The PDK used here is IHP SG13G2 with a modified .lib file: the timing, capacitance and power values were changed, while the .lef, .gds and wire RC files are unchanged. All results below are for the modified .lib, and differ from what the original PDK gives.

--- src/rtl/serial_link_pkg.sv ---
// Definitions shared by both ends of the single-wire serial link.
// These are the transmitter state encoding and the line levels the receiver expects.
package serial_link_pkg;

    typedef enum logic [1:0] {
        IDLE  = 2'd0,
        START = 2'd1,
        DATA  = 2'd2,
        STOP  = 2'd3
    } state_t;

    localparam logic LINE_IDLE  = 1'b1;
    localparam logic LINE_START = 1'b0;
    localparam logic LINE_STOP  = 1'b1;

endpackage

--- src/rtl/serial_frame_tx_if.sv ---
// Parallel word handshake between a producer (master) and the frame transmitter (slave).
interface serial_frame_tx_if #(
    parameter int DATA_W = 8
);
    logic [DATA_W-1:0] tx_data;
    logic              tx_valid;
    logic              tx_ready;

    modport master (output tx_data, output tx_valid, input tx_ready);
    modport slave  (input tx_data, input tx_valid, output tx_ready);
endinterface

--- src/rtl/bit_timer.sv ---
// Counts clocks within one serial bit period and flags the last cycle of each period.
module bit_timer #(
    parameter int CLKS_PER_BIT = 4
) (
    input  logic clk,
    input  logic reset,
    input  logic clear,
    output logic bit_end
);
    localparam int CNT_W = (CLKS_PER_BIT > 1) ? $clog2(CLKS_PER_BIT) : 1;
    localparam logic [CNT_W-1:0] LAST_CNT = CNT_W'(CLKS_PER_BIT - 1);

    logic [CNT_W-1:0] r_cnt;

    assign bit_end = (r_cnt == LAST_CNT);

    // Restart on the last cycle too, so the count never runs past CLKS_PER_BIT-1.
    always_ff @(posedge clk or posedge reset) begin
        if (reset)
            r_cnt <= '0;
        else if (clear || bit_end)
            r_cnt <= '0;
        else
            r_cnt <= r_cnt + 1'b1;
    end
endmodule

--- src/rtl/serial_frame_tx.sv ---
// Parallel-to-serial frame transmitter: start bit, DATA_W payload bits LSB first, stop bit.
// Each bit is held CLKS_PER_BIT clocks; the line output is registered and idles high.
module serial_frame_tx
    import serial_link_pkg::*;
#(
    parameter int DATA_W       = 8,
    parameter int CLKS_PER_BIT = 4
) (
    input  logic               clk,
    input  logic               reset,
    serial_frame_tx_if.slave   s_tx,
    output logic               tx_out,
    output logic               busy,
    output logic               done
);
    localparam int BIT_W = $clog2(DATA_W + 1);
    localparam logic [BIT_W-1:0] LAST_BIT = BIT_W'(DATA_W - 1);

    state_t            r_state, w_state_nxt;
    logic [DATA_W-1:0] r_shift, w_shift_nxt;
    logic [BIT_W-1:0]  r_bit_cnt, w_bit_cnt_nxt;
    logic              r_tx_out, w_tx_out_nxt;
    logic              r_done, w_done_nxt;
    logic              w_bit_end, w_clear;

    bit_timer #(.CLKS_PER_BIT(CLKS_PER_BIT)) u_bit_timer (
        .clk     (clk),
        .reset   (reset),
        .clear   (w_clear),
        .bit_end (w_bit_end)
    );

    always_ff @(posedge clk or posedge reset) begin
        if (reset) begin
            r_state   <= IDLE;
            r_shift   <= '0;
            r_bit_cnt <= '0;
            r_tx_out  <= LINE_IDLE;
            r_done    <= 1'b0;
        end else begin
            r_state   <= w_state_nxt;
            r_shift   <= w_shift_nxt;
            r_bit_cnt <= w_bit_cnt_nxt;
            r_tx_out  <= w_tx_out_nxt;
            r_done    <= w_done_nxt;
        end
    end

    always_comb begin
        w_state_nxt   = r_state;
        w_shift_nxt   = r_shift;
        w_bit_cnt_nxt = r_bit_cnt;
        w_tx_out_nxt  = LINE_IDLE;
        w_done_nxt    = 1'b0;

        case (r_state)
            IDLE: begin
                if (s_tx.tx_valid) begin
                    w_state_nxt = START;
                    w_shift_nxt = s_tx.tx_data;
                end
            end
            START: begin
                if (w_bit_end)
                    w_state_nxt = DATA;
            end
            DATA: begin
                if (w_bit_end) begin
                    if (r_bit_cnt == LAST_BIT) begin
                        w_state_nxt = STOP;
                    end else begin
                        w_shift_nxt   = r_shift >> 1;
                        w_bit_cnt_nxt = r_bit_cnt + 1'b1;
                    end
                end
            end
            STOP: begin
                if (w_bit_end) begin
                    w_state_nxt = IDLE;
                    w_done_nxt  = 1'b1;
                end
            end
        endcase

        if (w_state_nxt != r_state)
            w_bit_cnt_nxt = '0;

        // Line level is registered from the upcoming state, so it changes together with the state.
        case (w_state_nxt)
            IDLE:  w_tx_out_nxt = LINE_IDLE;
            START: w_tx_out_nxt = LINE_START;
            DATA:  w_tx_out_nxt = w_shift_nxt[0];
            STOP:  w_tx_out_nxt = LINE_STOP;
        endcase
    end

    assign w_clear       = (w_state_nxt != r_state) || (r_state == IDLE);
    assign s_tx.tx_ready = (r_state == IDLE);
    assign busy          = (r_state != IDLE);
    assign tx_out        = r_tx_out;
    assign done          = r_done;
endmodule

--- src/flat_wrapper.sv ---
// flat-port wrapper written by rule: the top's interface ports become plain ports
module serial_frame_tx_flat import serial_link_pkg::*;
#(
    parameter int DATA_W       = 8,
    parameter int CLKS_PER_BIT = 4
)
  (clk, reset, tx_out, busy, done, s_tx_tx_data, s_tx_tx_valid, s_tx_tx_ready);
  serial_frame_tx_if #(.DATA_W(DATA_W)) s_tx_i ();
  input  logic clk;
  input  logic reset;
  output logic tx_out;
  output logic busy;
  output logic done;
  input wire logic [$bits(s_tx_i.tx_data)-1:0] s_tx_tx_data;
  input wire logic [$bits(s_tx_i.tx_valid)-1:0] s_tx_tx_valid;
  output wire logic [$bits(s_tx_i.tx_ready)-1:0] s_tx_tx_ready;
  assign s_tx_i.tx_data = s_tx_tx_data;
  assign s_tx_i.tx_valid = s_tx_tx_valid;
  assign s_tx_tx_ready = s_tx_i.tx_ready;
  serial_frame_tx #(.DATA_W(DATA_W), .CLKS_PER_BIT(CLKS_PER_BIT)) u_core (.clk(clk), .reset(reset), .s_tx(s_tx_i), .tx_out(tx_out), .busy(busy), .done(done));
endmodule
--- config.mk ---
export PLATFORM = ihp-sg13g2
export DESIGN_NAME = serial_frame_tx_flat
export DESIGN_NICKNAME = d
export VERILOG_FILES = /design/src/rtl/serial_link_pkg.sv /design/src/rtl/serial_frame_tx_if.sv /design/src/rtl/bit_timer.sv /design/src/rtl/serial_frame_tx.sv /design/src/flat_wrapper.sv
export SDC_FILE = /design/constraint.sdc
export NUM_CORES = 1
export LEC_CHECK = 0
export BUFFER_PORTS_ARGS = -buffer_cell sg13g2_buf_1
export CORE_AREA = 20 20 83 86
export CTS_CLUSTER_DIAMETER = 60
export DETAILED_ROUTE_END_ITERATION = 7
export DIE_AREA = 0 0 103 106
export HOLD_SLACK_MARGIN = 0.1
export LIB_FILES = /design/modified/sg13g2_stdcell_typ_1p20V_25C.lib
export SETUP_SLACK_MARGIN = 0.3
export SYNTH_ARGS = -nofsm -noshare
export SYNTH_HDL_FRONTEND = slang
export SYNTH_HIERARCHICAL = 1
export SYNTH_SLANG_ARGS = --single-unit
--- constraint.sdc ---
create_clock -name clk -period 2.48 [get_ports clk]
set_clock_uncertainty 0.2 [all_clocks]
set_input_delay 0.124 -clock clk [delete_from_list [all_inputs] [get_ports clk]]
set_output_delay 0.124 -clock clk [all_outputs]
set_load 0.01 [all_outputs]
--- ihp-sg13g2_excerpts/config.mk ---
# Excerpt of ihp-sg13g2/config.mk
# A value set with ?= is a default, which the design's own settings replace.
export DONT_USE_CELLS += \
sg13g2_lgcp_1 \
sg13g2_sighold \
sg13g2_slgcp_1 \
sg13g2_dfrbp_2
export IO_PLACER_V ?= Metal2
export IO_PLACER_H ?= Metal3
export MIN_ROUTING_LAYER    ?= Metal2
export MAX_ROUTING_LAYER    ?= Metal5
--- ihp-sg13g2_excerpts/tech.lef ---
# Excerpt of ihp-sg13g2/lef/sg13g2_tech.lef
LAYER Metal1
  TYPE ROUTING ;
  DIRECTION HORIZONTAL ;
  PITCH 0.42 ;
  WIDTH 0.16 ;
END Metal1
LAYER Metal2
  TYPE ROUTING ;
  DIRECTION VERTICAL ;
  PITCH 0.48 ;
  WIDTH 0.20 ;
END Metal2
LAYER Metal3
  TYPE ROUTING ;
  DIRECTION HORIZONTAL ;
  PITCH 0.42 ;
  WIDTH 0.20 ;
END Metal3
LAYER Metal4
  TYPE ROUTING ;
  DIRECTION VERTICAL ;
  PITCH 0.48 ;
  WIDTH 0.20 ;
END Metal4
LAYER Metal5
  TYPE ROUTING ;
  DIRECTION HORIZONTAL ;
  PITCH 0.42 ;
  WIDTH 0.20 ;
END Metal5
# Excerpt of ihp-sg13g2/lef/sg13g2_stdcell.lef
SITE CoreSite
  CLASS CORE ;
  SIZE 0.48 BY 3.78 ;
END CoreSite
--- ihp-sg13g2_excerpts/setRC.tcl ---
# Excerpt of ihp-sg13g2/setRC.tcl
# kohm/um and pF/um, for estimates until the routed wires are extracted.
set_layer_rc -layer Metal2 -resistance 2.53519E-03 -capacitance 1.69121E-04
set_layer_rc -layer Metal3 -resistance 1.54329E-03 -capacitance 1.82832E-04
set_layer_rc -layer Metal4 -resistance 6.31424E-04 -capacitance 1.66454E-04
set_layer_rc -layer Metal5 -resistance 6.84051E-04 -capacitance 8.57431E-05
set_wire_rc -signal -resistance 2.07259E-03 -capacitance 1.73072E-04
set_wire_rc -clock -resistance 2.48603E-03 -capacitance 1.44812E-04
--- ihp-sg13g2_excerpts/modified/cells.lib ---
/* modified .lib: these are not the original PDK's values */
/* Excerpt of the modified library that the flow read. It holds, for a selection of cell families,
   the type with the most total area after synthesis of the first run. Some cells of the worst setup
   path after layout of the first run are included. Delay tables are given for some arcs of that
   path, cut to the rows and columns near its slews and loads. Where several tables fit an arc's
   edges, the slowest sets its delay; tables that set no delay on this path are left out. Further
   tables are examples, with their first few index points only. Other cells, attributes and tables
   are omitted. */
/* /design/modified/sg13g2_stdcell_typ_1p20V_25C.lib (modified) */
library (sg13g2_stdcell_typ_1p20V_25C) {
  delay_model : table_lookup;
  capacitive_load_unit (1,pf);
  leakage_power_unit : "1pW";
  time_unit : "1ns";
  voltage_unit : "1V";
  input_threshold_pct_fall : 50;
  input_threshold_pct_rise : 50;
  nom_voltage : 1.2;
  output_threshold_pct_fall : 50;
  output_threshold_pct_rise : 50;
  slew_lower_threshold_pct_fall : 20;
  slew_lower_threshold_pct_rise : 20;
  slew_upper_threshold_pct_fall : 80;
  slew_upper_threshold_pct_rise : 80;
  power_lut_template (POWER_7x7ds1) {
    variable_1 : input_transition_time;
    variable_2 : total_output_net_capacitance;
  }
  lu_table_template (TIMING_DELAY_7x7ds1) {
    variable_1 : input_net_transition;
    variable_2 : total_output_net_capacitance;
  }
  power_lut_template (passive_POWER_7x1ds1) {
    variable_1 : input_transition_time;
  }
  cell (sg13g2_a21oi_1) {
    area : 9.072;
    pin (Y) {
      direction : "output";
      function : "!((A1*A2)+B1)";
      timing () {
        related_pin : "B1";
        timing_sense : negative_unate;
        timing_type : combinational;
        when : "(A1 * !A2)";
        cell_fall (TIMING_DELAY_7x7ds1) {
          index_1 ("0.0186, 0.0966, 0.174, 0.3294");
          index_2 ("0.001, 0.0234, 0.039");
          values ( \
            "0.0209254, 0.0698919, 0.102535", \
            "0.0414056, 0.113292, 0.148785", \
            "0.0523039, 0.145718, 0.18733", \
            "0.0663298, 0.194351, 0.247649" \
          );
        }
      }
    }
    pin (A1) {
      direction : "input";
      capacitance : 0.00337559;
    }
    pin (A2) {
      direction : "input";
      capacitance : 0.00341543;
    }
    pin (B1) {
      direction : "input";
      capacitance : 0.00322368;
    }
  }
  cell (sg13g2_a22oi_1) {
    area : 10.8486;
    cell_leakage_power : 154.14;
    pin (Y) {
      direction : "output";
      function : "!((A1*A2)+(B1*B2))";
      internal_power () {
        related_pin : "B2";
        rise_power (POWER_7x7ds1) {
          index_1 ("0.0186, 0.0966");
          index_2 ("0.001, 0.0234, 0.039");
          values ( \
            "0.00242259, 0.00265135, 0.00264031", \
            "0.00217468, 0.00243967, 0.00249623" \
          );
        }
      }
    }
    pin (A1) {
      direction : "input";
      capacitance : 0.00347604;
    }
    pin (A2) {
      direction : "input";
      capacitance : 0.00346717;
    }
    pin (B1) {
      direction : "input";
      capacitance : 0.00340241;
    }
    pin (B2) {
      direction : "input";
      capacitance : 0.00337724;
    }
  }
  cell (sg13g2_and2_1) {
    area : 9.072;
    cell_leakage_power : 147.243;
    pin (X) {
      direction : "output";
      function : "(A*B)";
      timing () {
        related_pin : "B";
        timing_sense : positive_unate;
        timing_type : combinational;
        cell_rise (TIMING_DELAY_7x7ds1) {
          index_1 ("0.0186, 0.0966");
          index_2 ("0.0234, 0.039");
          values ( \
            "0.16206, 0.212625", \
            "0.19884, 0.24947" \
          );
        }
      }
    }
    pin (A) {
      direction : "input";
      capacitance : 0.00244086;
    }
    pin (B) {
      direction : "input";
      capacitance : 0.00243468;
    }
  }
  cell (sg13g2_buf_1) {
    area : 7.2576;
    cell_leakage_power : 72.8092;
    pin (X) {
      direction : "output";
      function : "A";
      timing () {
        related_pin : "A";
        timing_sense : positive_unate;
        timing_type : combinational;
        cell_rise (TIMING_DELAY_7x7ds1) {
          index_1 ("0.174, 0.3294, 0.6408");
          index_2 ("0.001, 0.0234, 0.039");
          values ( \
            "0.124546, 0.204935, 0.257212", \
            "0.15949, 0.243245, 0.295423", \
            "0.206467, 0.29881, 0.35054" \
          );
        }
      }
    }
    pin (A) {
      direction : "input";
      capacitance : 0.00278397;
    }
  }
  cell (sg13g2_dfrbpq_1) {
    area : 48.9888;
    cell_leakage_power : 372.677;
    pin (Q) {
      direction : "output";
      function : "IQ";
      timing () {
        related_pin : "CLK";
        timing_sense : non_unate;
        timing_type : rising_edge;
        cell_rise (TIMING_DELAY_7x7ds1) {
          index_1 ("0.0186, 0.0966");
          index_2 ("0.001, 0.0234");
          values ( \
            "0.217274, 0.307963", \
            "0.269497, 0.360986" \
          );
        }
      }
    }
    pin (CLK) {
      direction : "input";
      capacitance : 0.00285277;
      internal_power () {
        rise_power (passive_POWER_7x1ds1) {
          index_1 ("0.0186, 0.0966");
          values ( \
            "0.0100526, 0.00970106" \
          );
        }
      }
    }
    pin (D) {
      direction : "input";
      capacitance : 0.00146221;
    }
    pin (RESET_B) {
      direction : "input";
      capacitance : 0.00523926;
    }
    ff (IQ,IQN) {
      clear : "RESET_B'";
      clocked_on : "CLK";
      next_state : "D";
    }
  }
  cell (sg13g2_inv_1) {
    area : 5.4432;
    cell_leakage_power : 66.7834;
    pin (Y) {
      direction : "output";
      function : "!(A)";
      timing () {
        related_pin : "A";
        timing_sense : negative_unate;
        timing_type : combinational;
        cell_rise (TIMING_DELAY_7x7ds1) {
          index_1 ("0.0186, 0.0966, 0.174");
          index_2 ("0.001, 0.0234, 0.039");
          values ( \
            "0.0213873, 0.0882928, 0.133262", \
            "0.0414267, 0.132474, 0.179236", \
            "0.0514377, 0.167471, 0.219686" \
          );
        }
      }
    }
    pin (A) {
      direction : "input";
      capacitance : 0.00335492;
    }
  }
  cell (sg13g2_nand3_1) {
    area : 9.072;
    cell_leakage_power : 71.4915;
    pin (Y) {
      direction : "output";
      function : "!(A*B*C)";
      internal_power () {
        related_pin : "C";
        rise_power (POWER_7x7ds1) {
          index_1 ("0.0186, 0.0966");
          index_2 ("0.001, 0.0234");
          values ( \
            "0.00174628, 0.00175513", \
            "0.00158863, 0.00167591" \
          );
        }
      }
    }
    pin (A) {
      direction : "input";
      capacitance : 0.00276458;
    }
    pin (B) {
      direction : "input";
      capacitance : 0.00288911;
    }
    pin (C) {
      direction : "input";
      capacitance : 0.00286;
    }
  }
  cell (sg13g2_nand3b_1) {
    area : 12.7008;
    pin (Y) {
      direction : "output";
      function : "!(!A_N*B*C)";
      timing () {
        related_pin : "C";
        timing_sense : negative_unate;
        timing_type : combinational;
        cell_fall (TIMING_DELAY_7x7ds1) {
          index_1 ("0.0966, 0.174");
          index_2 ("0.001, 0.0234");
          values ( \
            "0.14999, 0.399434", \
            "0.179397, 0.445329" \
          );
        }
      }
    }
    pin (A_N) {
      direction : "input";
      capacitance : 0.00213366;
    }
    pin (B) {
      direction : "input";
      capacitance : 0.00285417;
    }
    pin (C) {
      direction : "input";
      capacitance : 0.00287025;
    }
  }
  cell (sg13g2_nor2_1) {
    area : 7.2576;
    cell_leakage_power : 101.996;
    pin (Y) {
      direction : "output";
      function : "!(A+B)";
      timing () {
        related_pin : "A";
        timing_sense : negative_unate;
        timing_type : combinational;
        cell_rise (TIMING_DELAY_7x7ds1) {
          index_1 ("0.0186, 0.0966");
          index_2 ("0.001, 0.0234");
          values ( \
            "0.0545323, 0.224792", \
            "0.0852938, 0.265252" \
          );
        }
      }
    }
    pin (A) {
      direction : "input";
      capacitance : 0.00279743;
    }
    pin (B) {
      direction : "input";
      capacitance : 0.00268554;
    }
  }
  cell (sg13g2_o21ai_1) {
    area : 9.072;
    cell_leakage_power : 140.57;
    pin (Y) {
      direction : "output";
      function : "!((A1+A2)*B1)";
      timing () {
        related_pin : "A1";
        timing_sense : negative_unate;
        timing_type : combinational;
        cell_rise (TIMING_DELAY_7x7ds1) {
          index_1 ("0.0186, 0.0966");
          index_2 ("0.001, 0.0234");
          values ( \
            "0.0681783, 0.2281", \
            "0.0972553, 0.261153" \
          );
        }
      }
    }
    pin (A1) {
      direction : "input";
      capacitance : 0.00407958;
    }
    pin (A2) {
      direction : "input";
      capacitance : 0.00404213;
    }
    pin (B1) {
      direction : "input";
      capacitance : 0.00388365;
    }
  }
  cell (sg13g2_or4_1) {
    area : 14.5152;
    cell_leakage_power : 94.3228;
    pin (X) {
      direction : "output";
      function : "(A+B+C+D)";
      timing () {
        related_pin : "A";
        timing_sense : positive_unate;
        timing_type : combinational;
        cell_rise (TIMING_DELAY_7x7ds1) {
          index_1 ("0.0186, 0.0966, 0.174");
          index_2 ("0.001, 0.0234");
          values ( \
            "0.08106, 0.164629", \
            "0.132756, 0.216142", \
            "0.168479, 0.253346" \
          );
        }
      }
    }
    pin (A) {
      direction : "input";
      capacitance : 0.00248434;
    }
    pin (B) {
      direction : "input";
      capacitance : 0.00239726;
    }
    pin (C) {
      direction : "input";
      capacitance : 0.00236581;
    }
    pin (D) {
      direction : "input";
      capacitance : 0.002287;
    }
  }
  cell (sg13g2_xnor2_1) {
    area : 14.5152;
    cell_leakage_power : 192.819;
    pin (Y) {
      direction : "output";
      function : "!(A^B)";
      timing () {
        related_pin : "A";
        timing_sense : non_unate;
        timing_type : combinational;
        cell_rise (TIMING_DELAY_7x7ds1) {
          index_1 ("0.0186, 0.0966");
          index_2 ("0.001, 0.0234");
          values ( \
            "0.0527642, 0.180823", \
            "0.0794797, 0.212026" \
          );
        }
      }
    }
    pin (A) {
      direction : "input";
      capacitance : 0.00652128;
    }
    pin (B) {
      direction : "input";
      capacitance : 0.00590244;
    }
  }
}
The following results are with the modified .lib, not the original.
; ---- Use of the excerpt's cells after synthesis of the first run
[synth_cell_usage]
columns = lib_cell, n, area_um2
row1 = dfrbpq_1, 18, 881.8
row2 = nand3_1, 10, 90.7
row3 = a22oi_1, 8, 86.8
row4 = a21oi_1, 5, 45.4
row5 = o21ai_1, 5, 45.4
row6 = inv_1, 8, 43.5
row7 = nor2_1, 6, 43.5
row8 = xnor2_1, 3, 43.5
row9 = and2_1, 3, 27.2
row10 = buf_1, 2, 14.5
row11 = or4_1, 1, 14.5
row12 = nand3b_1, 1, 12.7
row13 = other types (14), 26, 250.4
row14 = total, 96, 1600.0

; ---- Slew, load and delay along the final worst setup path of the first run
; With extracted wires. A load is pins plus wire; the timer also models wire resistance, so a delay can differ from the table's value at that load.
[layout_launch]
kind = reg2reg
launch_clk_at_ns = 0.2372
[layout_arcs]
columns = lib_cell, arc, edges, input_wire_delay_ns, in_slew_ns, fanout, output_load_pF, arc_delay_ns, t_out_ns
row1 = dfrbpq_1, CLK -> Q, rise -> rise, 0.0000, 0.0632, 3, 0.0138, 0.2993, 0.5365
row2 = and2_1, B -> X, rise -> rise, 0.0001, 0.0900, 7, 0.0298, 0.2161, 0.7527
row3 = nand3b_1, C -> Y, rise -> fall, 0.0005, 0.1489, 3, 0.0165, 0.3499, 1.1031
row4 = a21oi_2, B1 -> Y, fall -> rise, 0.0002, 0.3117, 5, 0.0300, 0.2119, 1.3152
row5 = buf_1, A -> X, rise -> rise, 0.0004, 0.1779, 5, 0.0255, 0.2127, 1.5282
row6 = a21oi_1, B1 -> Y, rise -> fall, 0.0001, 0.1327, 1, 0.0051, 0.0615, 1.5899
row7 = o21ai_1, A1 -> Y, fall -> rise, 0.0000, 0.0762, 1, 0.0036, 0.1084, 1.6983
[layout_capture]
arrival_time_ns = 1.6983
required_time_ns = 2.3493
path_slack_ns = 0.6510

The following results are with the modified .lib, not the original.
==> results.json, run 1 <==
{
  "cts_root_buf": "buf_2",
  "cts_resized": 0,
  "initial_utilization_pct": 42.4,
  "final_util_pct": 51.4,
  "gp_congestion": 0.493,
  "grtUsageTotal_pct": 3.87,
  "period_needed_ps": 1830,
  "clkTransAtPathRegs_ps": 70,
  "drt-wirelength-per-cell_um": 21.3,
  "grt_pass1_vias": 779,
  "cp.required_ps": 2350,
  "worst_pin_slew_ps": 374,
  "rr_endpoint": "u_core/r_shift[0]",
  "hold_viol_final": 0,
  "power.leakage_nw": 129,
  "syn_inst": 96,
  "period_share_pct": 73.8,
  "cpMaxStageDelayCell": "nand3b_1",
  "hold_buffers": 10,
  "dp_hpwl_um": 2040,
  "synth_compound_area_share_pct": 13.7,
  "fanout_violations": 0,
  "clk_latency_ps": 240,
  "clockBufferDepth": 2,
  "crit_buf_inv": 1,
  "core_area_um2": 3770,
  "ir_drop_uv": 2500,
  "drt-initial-drc-count": 64,
  "drtPass1Iterations": 4,
  "synth-simple-area-share_pct": 24.3,
  "timing.slew.headroom_pct": 85.1,
  "crit_type": "reg2reg",
  "drv_slew": 0,
  "finalWirelength_um": 2750,
  "avgSynthCellArea_um2": 16.7,
  "viasPerCell": 5.92,
  "cp_top_family": "simple AND/OR/NAND/NOR gates",
  "path_cells": "and2_1 -> nand3b_1 -> a21oi_2 -> buf_1 -> a21oi_1 -> o21ai_1",
  "fin_setup_tns_ps": 0,
  "synthMuxAreaShare_pct": 0,
  "outcome": "complete, no violations",
  "die_area_um2": 10900,
  "cts_post_setup_buffers_inserted": 0,
  "drive_gt1_share_pct": 8.53,
  "setup_viol": 0,
  "critPathLaunchType": "flop",
  "multi_input_area_um2": 651,
  "n_antenna_cell": 0,
  "ys_seq_elements": 18,
  "syn_area_um2": 1600,
  "whs_ps": 212,
  "die_y_um": 106,
  "grt_pass1_wl_um": 4500,
  "areaGrowthSynthToFinish_pct": 21.3,
  "cts.sinks": 18,
  "hp-class": "reg2reg",
  "synth_cell_types": 26,
  "slowest_delay_ps": 350,
  "std_cell_rows": 16,
  "taps": 0,
  "final_nets": 140,
  "final_cell_mix": "19 x buf_1, 18 x dfrbpq_1, 10 x dlygate4sd3_1, 10 x nand3_1",
  "h-tree-depth": 2,
  "grt_max_degree": 9,
  "powerDensity_nw_per_um2": 441,
  "fillers": 216,
  "rsz0062_at_grt": "no",
  "mappedNetlistNets": 107,
  "holdPathStages": 1,
  "grt_overflow": 0,
  "antenna_found_initial": 0,
  "cp_data_arrival_time_ps": 1700,
  "die_w_um": 103,
  "r2r_start": "u_core/u_bit_timer/r_cnt[0]",
  "synth.yosys.seq_area_share_pct": 55.1,
  "final_common_cell": "buf_1",
  "yosysWarnings": 5,
  "worstSetupEndpointType": "flop",
  "synthXorXnorAreaFrac_pct": 2.72,
  "clock.fmax_ghz": 0.547,
  "place.port_buffers": 14,
  "maxCapViolations": 0,
  "min_to": "u_core/u_bit_timer/r_cnt[0]",
  "final_antenna_net_count": 0,
  "vias": 764,
  "r2r_setup_slack_ps": 650,
  "drc_errors": 0,
  "cts_tree": "built",
  "boundaryPins": 15,
  "min-delay-start": "u_core/u_bit_timer/r_cnt[0]",
  "area.sequential_um2": 882,
  "critPathMaxFanout": 7,
  "rr_worst_depth": 6,
  "numCtsBuffers": 5,
  "synth_comb_area_leader": "simple AND/OR/NAND/NOR gates"
}
-- synthesized netlist by cell type, drive strengths merged --
| cell | instances | area [um^2] |
|---|---|---|
| o21ai | 5 | 45.4 |
| nand3 | 10 | 90.7 |
| a22oi | 8 | 86.8 |
| nand3b | 1 | 12.7 |
| nand2b | 4 | 36.3 |
| nand4 | 2 | 21.8 |
| inv | 8 | 43.5 |
| or2 | 1 | 9.07 |
| a21o | 1 | 12.7 |
| nor3 | 2 | 18.1 |
| or4 | 1 | 14.5 |
| nor2b | 2 | 21.8 |
| a221oi | 1 | 14.5 |
| and2 | 3 | 27.2 |
| nor2 | 7 | 54.4 |
| and3 | 1 | 12.7 |
| dfrbpq | 18 | 882 |
| xnor2 | 3 | 43.5 |
| a21oi | 6 | 59.9 |
| nand2 | 9 | 68.9 |
| buf | 3 | 23.6 |
-- worst reg2reg max path, delay by kind of cell, from the launching register on --
kind,cells,stage delay [ps]
AO/OA/AOI/OAI,3,380
buffers and inverters,1,210
flip-flops,1,300
AND/OR/NAND/NOR,2,570
-- cells by family after synthesis --
logic type | Yosys count
XOR/XNOR | 3
flip-flops | 18
AND/OR/NAND/NOR | 43
AO/OA/AOI/OAI | 21
buffers and inverters | 11
-- state kept, by name, summed over array words and instances, names as in the netlist --
| register | cells |
|---|---|
| u_core/done | 1 |
| u_core/r_bit_cnt | 4 |
| u_core/r_shift | 8 |
| u_core/r_state | 2 |
| u_core/tx_out | 1 |
| u_core/u_bit_timer/r_cnt | 2 |
-- final cells by class --
| type | count | area share [%] |
|---|---|---|
| flip-flops and latches | 18 | 45.4 |
| multi-input cells | 67 | 33.6 |
| repair buffers | 29 | 15.5 |
| clock buffers | 7 | 3.27 |
| inverters | 8 | 2.24 |
-- worst max-delay path by stage --
stage	start	to	slack, ps	cells past startpoint
after floorplan	u_core/u_bit_timer/r_cnt[0]	u_core/r_shift[1]	870	6
after global placement	u_core/u_bit_timer/r_cnt[0]	u_core/r_shift[0]	720	6
after detailed placement	u_core/u_bit_timer/r_cnt[0]	u_core/r_shift[0]	680	6
after CTS	u_core/u_bit_timer/r_cnt[0]	u_core/r_shift[0]	650	6
after global routing	u_core/u_bit_timer/r_cnt[0]	u_core/r_shift[0]	480	6
final	u_core/u_bit_timer/r_cnt[0]	u_core/r_shift[0]	650	6
-- through the flow --
| step | std cells | instance area [um^2] | power, W | setup WS (ps) |
|---|---|---|---|---|
| detailed placement | 112 | 1710 | 0.000740 | 679 |
| global route | 129 | 1940 | 0.000906 | 477 |
| global placement | 112 | 1710 | 0.000736 | 717 |
| finish | 129 | 1940 | 0.000857 | 651 |
| floorplan | 96 | 1600 | 0.000677 | 874 |
| CTS | 129 | 1940 | 0.000861 | 649 |
-- layer usage --
| layer | track usage [%] | vias up | routed length (um) |
|---|---|---|---|
| Metal5 | 0 | - | 0 |
| Metal3 | 5.69 | 11 | 1210 |
| Metal2 | 10.5 | 341 | 1470 |
| Metal1 | - | 412 | - |
| Metal4 | 0 | 0 | 62 |
-- report_power, final --
group	total, W	internal (W)	switching (W)
registers	0.000541	0.000493	0.0000480
logic	0.000201	0.0000835	0.000117
clock network	0.000115	0.0000501	0.0000648
total	0.000857	0.000626	0.000230
(Power assumes the default switching activity.)
==> run 2, diff against run 1 <==
==> constraint.sdc (replaced) <==
create_clock -name clk -period 1.6 [get_ports clk]
set_clock_uncertainty 0.2 [all_clocks]
set_input_delay 0.08 -clock clk [delete_from_list [all_inputs] [get_ports clk]]
set_output_delay 0.08 -clock clk [all_outputs]
set_load 0.01 [all_outputs]
The following results are with the modified .lib, not the original.
==> results.json, run 2 (synthesis results as in run 1) <==
{
  "worst_pin_slew_ps": 245,
  "area.sequential_um2": 889,
  "std_cell_rows": 16,
  "cp_top_family": "simple AND/OR/NAND/NOR gates",
  "holdPathStages": 4,
  "hold_viol_final": 0,
  "grt_pass1_wl_um": 5180,
  "grt_pass1_vias": 864,
  "worstSetupEndpointType": "flop",
  "r2r_start": "u_core/u_bit_timer/r_cnt[0]",
  "drc_errors": 0,
  "period_needed_ps": 1590,
  "dp_hpwl_um": 2140,
  "finalWirelength_um": 3300,
  "powerDensity_nw_per_um2": 671,
  "grt_max_degree": 9,
  "r2r_setup_slack_ps": 10,
  "outcome": "complete, no violations",
  "die_w_um": 103,
  "min_to": "u_core/r_bit_cnt[3]",
  "clk_latency_ps": 250,
  "gp_congestion": 0.492,
  "path_cells": "and2_2 -> nand3b_1 -> buf_2 -> a21oi_2 -> buf_8 -> a22oi_1 -> nand2_1",
  "cpMaxStageDelayCell": "dfrbpq_1",
  "rr_worst_depth": 7,
  "crit_buf_inv": 2,
  "clock.fmax_ghz": 0.629,
  "min-delay-start": "s_tx_tx_valid",
  "rr_endpoint": "u_core/r_shift[6]",
  "final_cell_mix": "34 x buf_1, 14 x dfrbpq_1, 13 x buf_2",
  "setup_viol": 0,
  "areaGrowthSynthToFinish_pct": 38.1,
  "cp.required_ps": 1470,
  "timing.slew.headroom_pct": 90.2,
  "initial_utilization_pct": 42.4,
  "regMostFlops": "u_core/r_shift",
  "critPathMaxFanout": 6,
  "die_area_um2": 10900,
  "power.leakage_nw": 112,
  "drt-wirelength-per-cell_um": 21.6,
  "reg.largest.list": "u_core/r_shift (8), u_core/r_bit_cnt (4)",
  "grt_overflow": 0,
  "largest_reg_flops": 8,
  "finalPower_w": 0.00148,
  "period_share_pct": 99.4,
  "hp-class": "in2reg",
  "rsz0062_at_grt": "yes",
  "die_y_um": 106,
  "clkTransAtPathRegs_ps": 70,
  "critPathLaunchType": "flop",
  "ir_drop_uv": 5150,
  "fillers": 215,
  "clockBufferDepth": 2,
  "antenna_found_initial": 0,
  "boundaryPins": 15,
  "viasPerCell": 5.81,
  "core_area_um2": 3770,
  "cts.sinks": 18,
  "grtUsageTotal_pct": 4.43,
  "fin_setup_tns_ps": 0,
  "h-tree-depth": 2,
  "drv_slew": 0,
  "slowest_delay_ps": 280,
  "final_common_cell": "buf_1",
  "vias": 889,
  "cp_data_arrival_time_ps": 1460,
  "drt-initial-drc-count": 87,
  "cts_tree": "built",
  "cts_root_buf": "buf_2",
  "final_antenna_net_count": 0,
  "place.port_buffers": 14,
  "drtPass1Iterations": 4,
  "fanout_violations": 0,
  "n_antenna_cell": 0,
  "crit_type": "reg2reg",
  "maxCapViolations": 0,
  "drive_gt1_share_pct": 20.9,
  "placed_cells": 118,
  "multi_input_area_um2": 679,
  "taps": 0,
  "final_cell_count_no_fill": 153,
  "numCtsBuffers": 5,
  "final_nets": 164
}
==> run 2: cell count changes in the layout (fill, tap and decap cells not counted), sizes merged <==
cell | previous run | this run
buf | 26 | 50
==> run 2: layer usage <==
metal	track usage, %	vias up	wire, um
Metal5	0	-	0
Metal4	0.230	0	272
Metal3	6.16	51	1260
Metal2	12.3	375	1770
Metal1	-	463	-
==> run 2: tightest hold or removal path, cell delays in order <==
cell and delay [ps]:
buf_1 110, nand2_2 170, nand4_1 150, a21oi_1 30
==> run 2: worst max path at each step <==
| stage | start | endpoint | depth (start not counted) |
|---|---|---|---|
| floorplan | u_core/u_bit_timer/r_cnt[0] | u_core/r_bit_cnt[2] | 5 |
| finish | u_core/u_bit_timer/r_cnt[0] | u_core/r_shift[6] | 7 |
| CTS | u_core/u_bit_timer/r_cnt[0] | u_core/r_shift[3] | 7 |
| detailed placement | u_core/r_bit_cnt[0] | u_core/r_bit_cnt[2] | 4 |
| global placement | u_core/u_bit_timer/r_cnt[1] | u_core/r_bit_cnt[2] | 5 |
| global route | u_core/u_bit_timer/r_cnt[0] | u_core/r_bit_cnt[1] | 6 |
==> run 2: stage by stage <==
| step | worst slack, ps | area, um^2 | hold WS, ps | util (%) |
|---|---|---|---|---|
| finish | 9.73 | 2210 | 142 | 58.6 |
| global route | -140 | 2210 | 152 | 58.6 |
| CTS | 71.3 | 2150 | 114 | 57.1 |
| detailed placement | -47.0 | 1770 | 103 | 47.0 |
| global placement | -1.43 | 1770 | 91.3 | 47.0 |
| floorplan | 73.8 | 1630 | 13.8 | - |
==> run 2: layout make-up <==
cell class | count | share of cell area (%)
Sequential cell | 18 | 40.2
Multi-Input combinational cell | 67 | 30.7
Timing Repair Buffer | 53 | 24.2
Clock buffer | 7 | 2.87
Inverter | 8 | 1.97
==> run 2: repair_timing <==
item	CTS	global route
gates cloned	0	0
hold endpoints to repair	13	0
resized for setup	11	4
setup buffers	12	6
endpoints found under the setup margin	17	19
pin swaps	19	3
hold buffers	10	0
==> run 2: report_power, final <==
part / total [W] / switching (W) / internal (W)
clock network: 0.000182 / 0.000105 / 0.0000777
logic: 0.000456 / 0.000236 / 0.000220
registers: 0.000844 / 0.0000739 / 0.000770
total: 0.00148 / 0.000414 / 0.00107
==> run 3, diff against run 2 <==
--- a/config.mk
+++ b/config.mk
@@ -12,7 +12,7 @@
 export DIE_AREA = 0 0 103 106
 export HOLD_SLACK_MARGIN = 0.1
 export LIB_FILES = /design/modified/sg13g2_stdcell_typ_1p20V_25C.lib
-export SETUP_SLACK_MARGIN = 0.3
+export SETUP_SLACK_MARGIN = 0.02
 export SYNTH_ARGS = -nofsm -noshare
 export SYNTH_HDL_FRONTEND = slang
 export SYNTH_HIERARCHICAL = 1
==> constraint.sdc (replaced) <==
create_clock -name clk -period 1.6 [get_ports clk]
set_clock_uncertainty 0.2 [all_clocks]
set_input_delay 0.08 -clock clk [delete_from_list [all_inputs] [get_ports clk]]
set_output_delay 0.08 -clock clk [all_outputs]
set_load 0.1 [all_outputs]
The following results are with the modified .lib, not the original.
==> results.json, run 3 (synthesis results as in run 1) <==
{
  "taps": 0,
  "fin_setup_tns_ps": 0,
  "drt-wirelength-per-cell_um": 21.3,
  "path_cells": "and2_2 -> nand3b_1 -> buf_2 -> nor3_1 -> and3_1 -> nor3_1",
  "rsz0062_at_grt": "yes",
  "final_util_pct": 55.4,
  "final_cell_mix": "23 x buf_1, 15 x dfrbpq_1, 13 x buf_2",
  "worst_pin_slew_ps": 506,
  "clk_latency_ps": 240,
  "grt_overflow": 0,
  "vias": 827,
  "power.leakage_nw": 119,
  "place.port_buffers": 14,
  "gp_congestion": 0.490,
  "slowest_delay_ps": 290,
  "r2r_setup_slack_ps": 20,
  "wl_metal2_um": 1710,
  "die_y_um": 106,
  "stdcell_area_um2": 2090,
  "regMostFlops": "u_core/r_shift",
  "critPathMostFrequentCell": "nor3_1",
  "timing.slew.headroom_pct": 79.8,
  "whs_ps": 216,
  "fillers": 220,
  "drtPass1Iterations": 4,
  "fanout_violations": 0,
  "wl_metal3_um": 1200,
  "placed_cells": 120,
  "n_antenna_cell": 0,
  "area.sequential_um2": 887,
  "antenna_found_initial": 0,
  "h-tree-depth": 2,
  "drive_gt1_share_pct": 19.1,
  "maxCapViolations": 0,
  "cpMaxStageDelayCell": "dfrbpq_1",
  "period_needed_ps": 1580,
  "hp-class": "reg2reg",
  "die_w_um": 103,
  "die_area_um2": 10900,
  "ir_drop_uv": 5270,
  "core_area_um2": 3770,
  "cts_root_buf": "buf_2",
  "grt_pass1_vias": 816,
  "critPathLaunchType": "flop",
  "clock.fmax_ghz": 0.631,
  "cts_tree": "built",
  "cts.sinks": 18,
  "boundaryPins": 15,
  "largest_reg_flops": 8,
  "critPathMaxFanout": 3,
  "final_nets": 152,
  "setup_viol": 0,
  "grt_max_degree": 9,
  "drv_slew": 0,
  "powerDensity_nw_per_um2": 728,
  "final_cell_count_no_fill": 141,
  "areaGrowthSynthToFinish_pct": 30.6,
  "period_share_pct": 99.0,
  "worstSetupEndpointType": "flop",
  "hold_viol_final": 0,
  "multi_input_area_um2": 662,
  "cp.required_ps": 1490,
  "drc_errors": 0,
  "grt_pass1_wl_um": 5000,
  "cp_data_arrival_time_ps": 1470,
  "outcome": "complete, no violations",
  "initial_utilization_pct": 42.4,
  "metal4_length_um": 94,
  "clockBufferDepth": 2,
  "final_antenna_net_count": 0,
  "grtUsageTotal_pct": 4.26,
  "viasPerCell": 5.87,
  "final_common_cell": "buf_1",
  "dp_hpwl_um": 2210,
  "post_dp_cell_area_um2": 1800,
  "drt-initial-drc-count": 85,
  "reg.largest.list": "u_core/r_shift (8), u_core/r_bit_cnt (4)",
  "std_cell_rows": 16,
  "crit_type": "reg2reg",
  "numCtsBuffers": 5,
  "clkTransAtPathRegs_ps": 70,
  "finalWirelength_um": 3010
}
run 3: final cells by class:
class | count | share of cell area, %
inverter | 8 | 2.17
sequential | 18 | 42.4
clock buffer | 7 | 2.95
multi-input combinational | 67 | 31.7
timing repair buffer | 41 | 20.7
run 3: routing by layer:
layer | GRT usage [%] | part of all wire, % | up-vias
Metal1 | - | - | 437
Metal2 | 11.9 | 57 | 369
Metal3 | 6.06 | 40 | 21
Metal4 | 0 | 3.1 | 0
Metal5 | 0 | 0 | -
run 3: worst paths after layout:
kind,start,to,cells past startpoint
min,u_core/r_bit_cnt[2],u_core/r_bit_cnt[3],1
max in group asynchronous,reset,u_core/r_bit_cnt[2],4
min in group asynchronous,reset,u_core/u_bit_timer/r_cnt[0],3
max reg2reg,u_core/u_bit_timer/r_cnt[0],u_core/r_bit_cnt[2],6
max,u_core/u_bit_timer/r_cnt[0],u_core/r_bit_cnt[2],6
min reg2reg,u_core/r_bit_cnt[2],u_core/r_bit_cnt[3],1
run 3: repair_timing:
item | CTS | global route
endpoints found under the setup margin | 7 | 13
resized for setup | 1 | 8
pin swaps | 0 | 11
hold buffers | 10 | 0
hold endpoints to repair | 15 | 0
setup buffers | 1 | 3
run 3: power by group:
group	switching [W]	internal (W)	total (W)
combinational	0.000319	0.000177	0.000496
clock	0.000102	0.0000733	0.000175
sequential	0.0000802	0.000770	0.000850
run 3: through the flow:
step                      power (W)  worst slack [ps]
after floorplan             0.00117              -309
after global placement      0.00129              70.5
after detailed placement    0.00131              26.3
after CTS                   0.00149              57.3
after global routing        0.00161             -89.2
final                       0.00152              16.3
run 3: critical path, delay by kind of cell, from the launching register on:
| family | cells | cell delay (ps) |
|---|---|---|
| flops | 1 | 290 |
| buf+inv | 1 | 160 |
| simple gates | 5 | 780 |
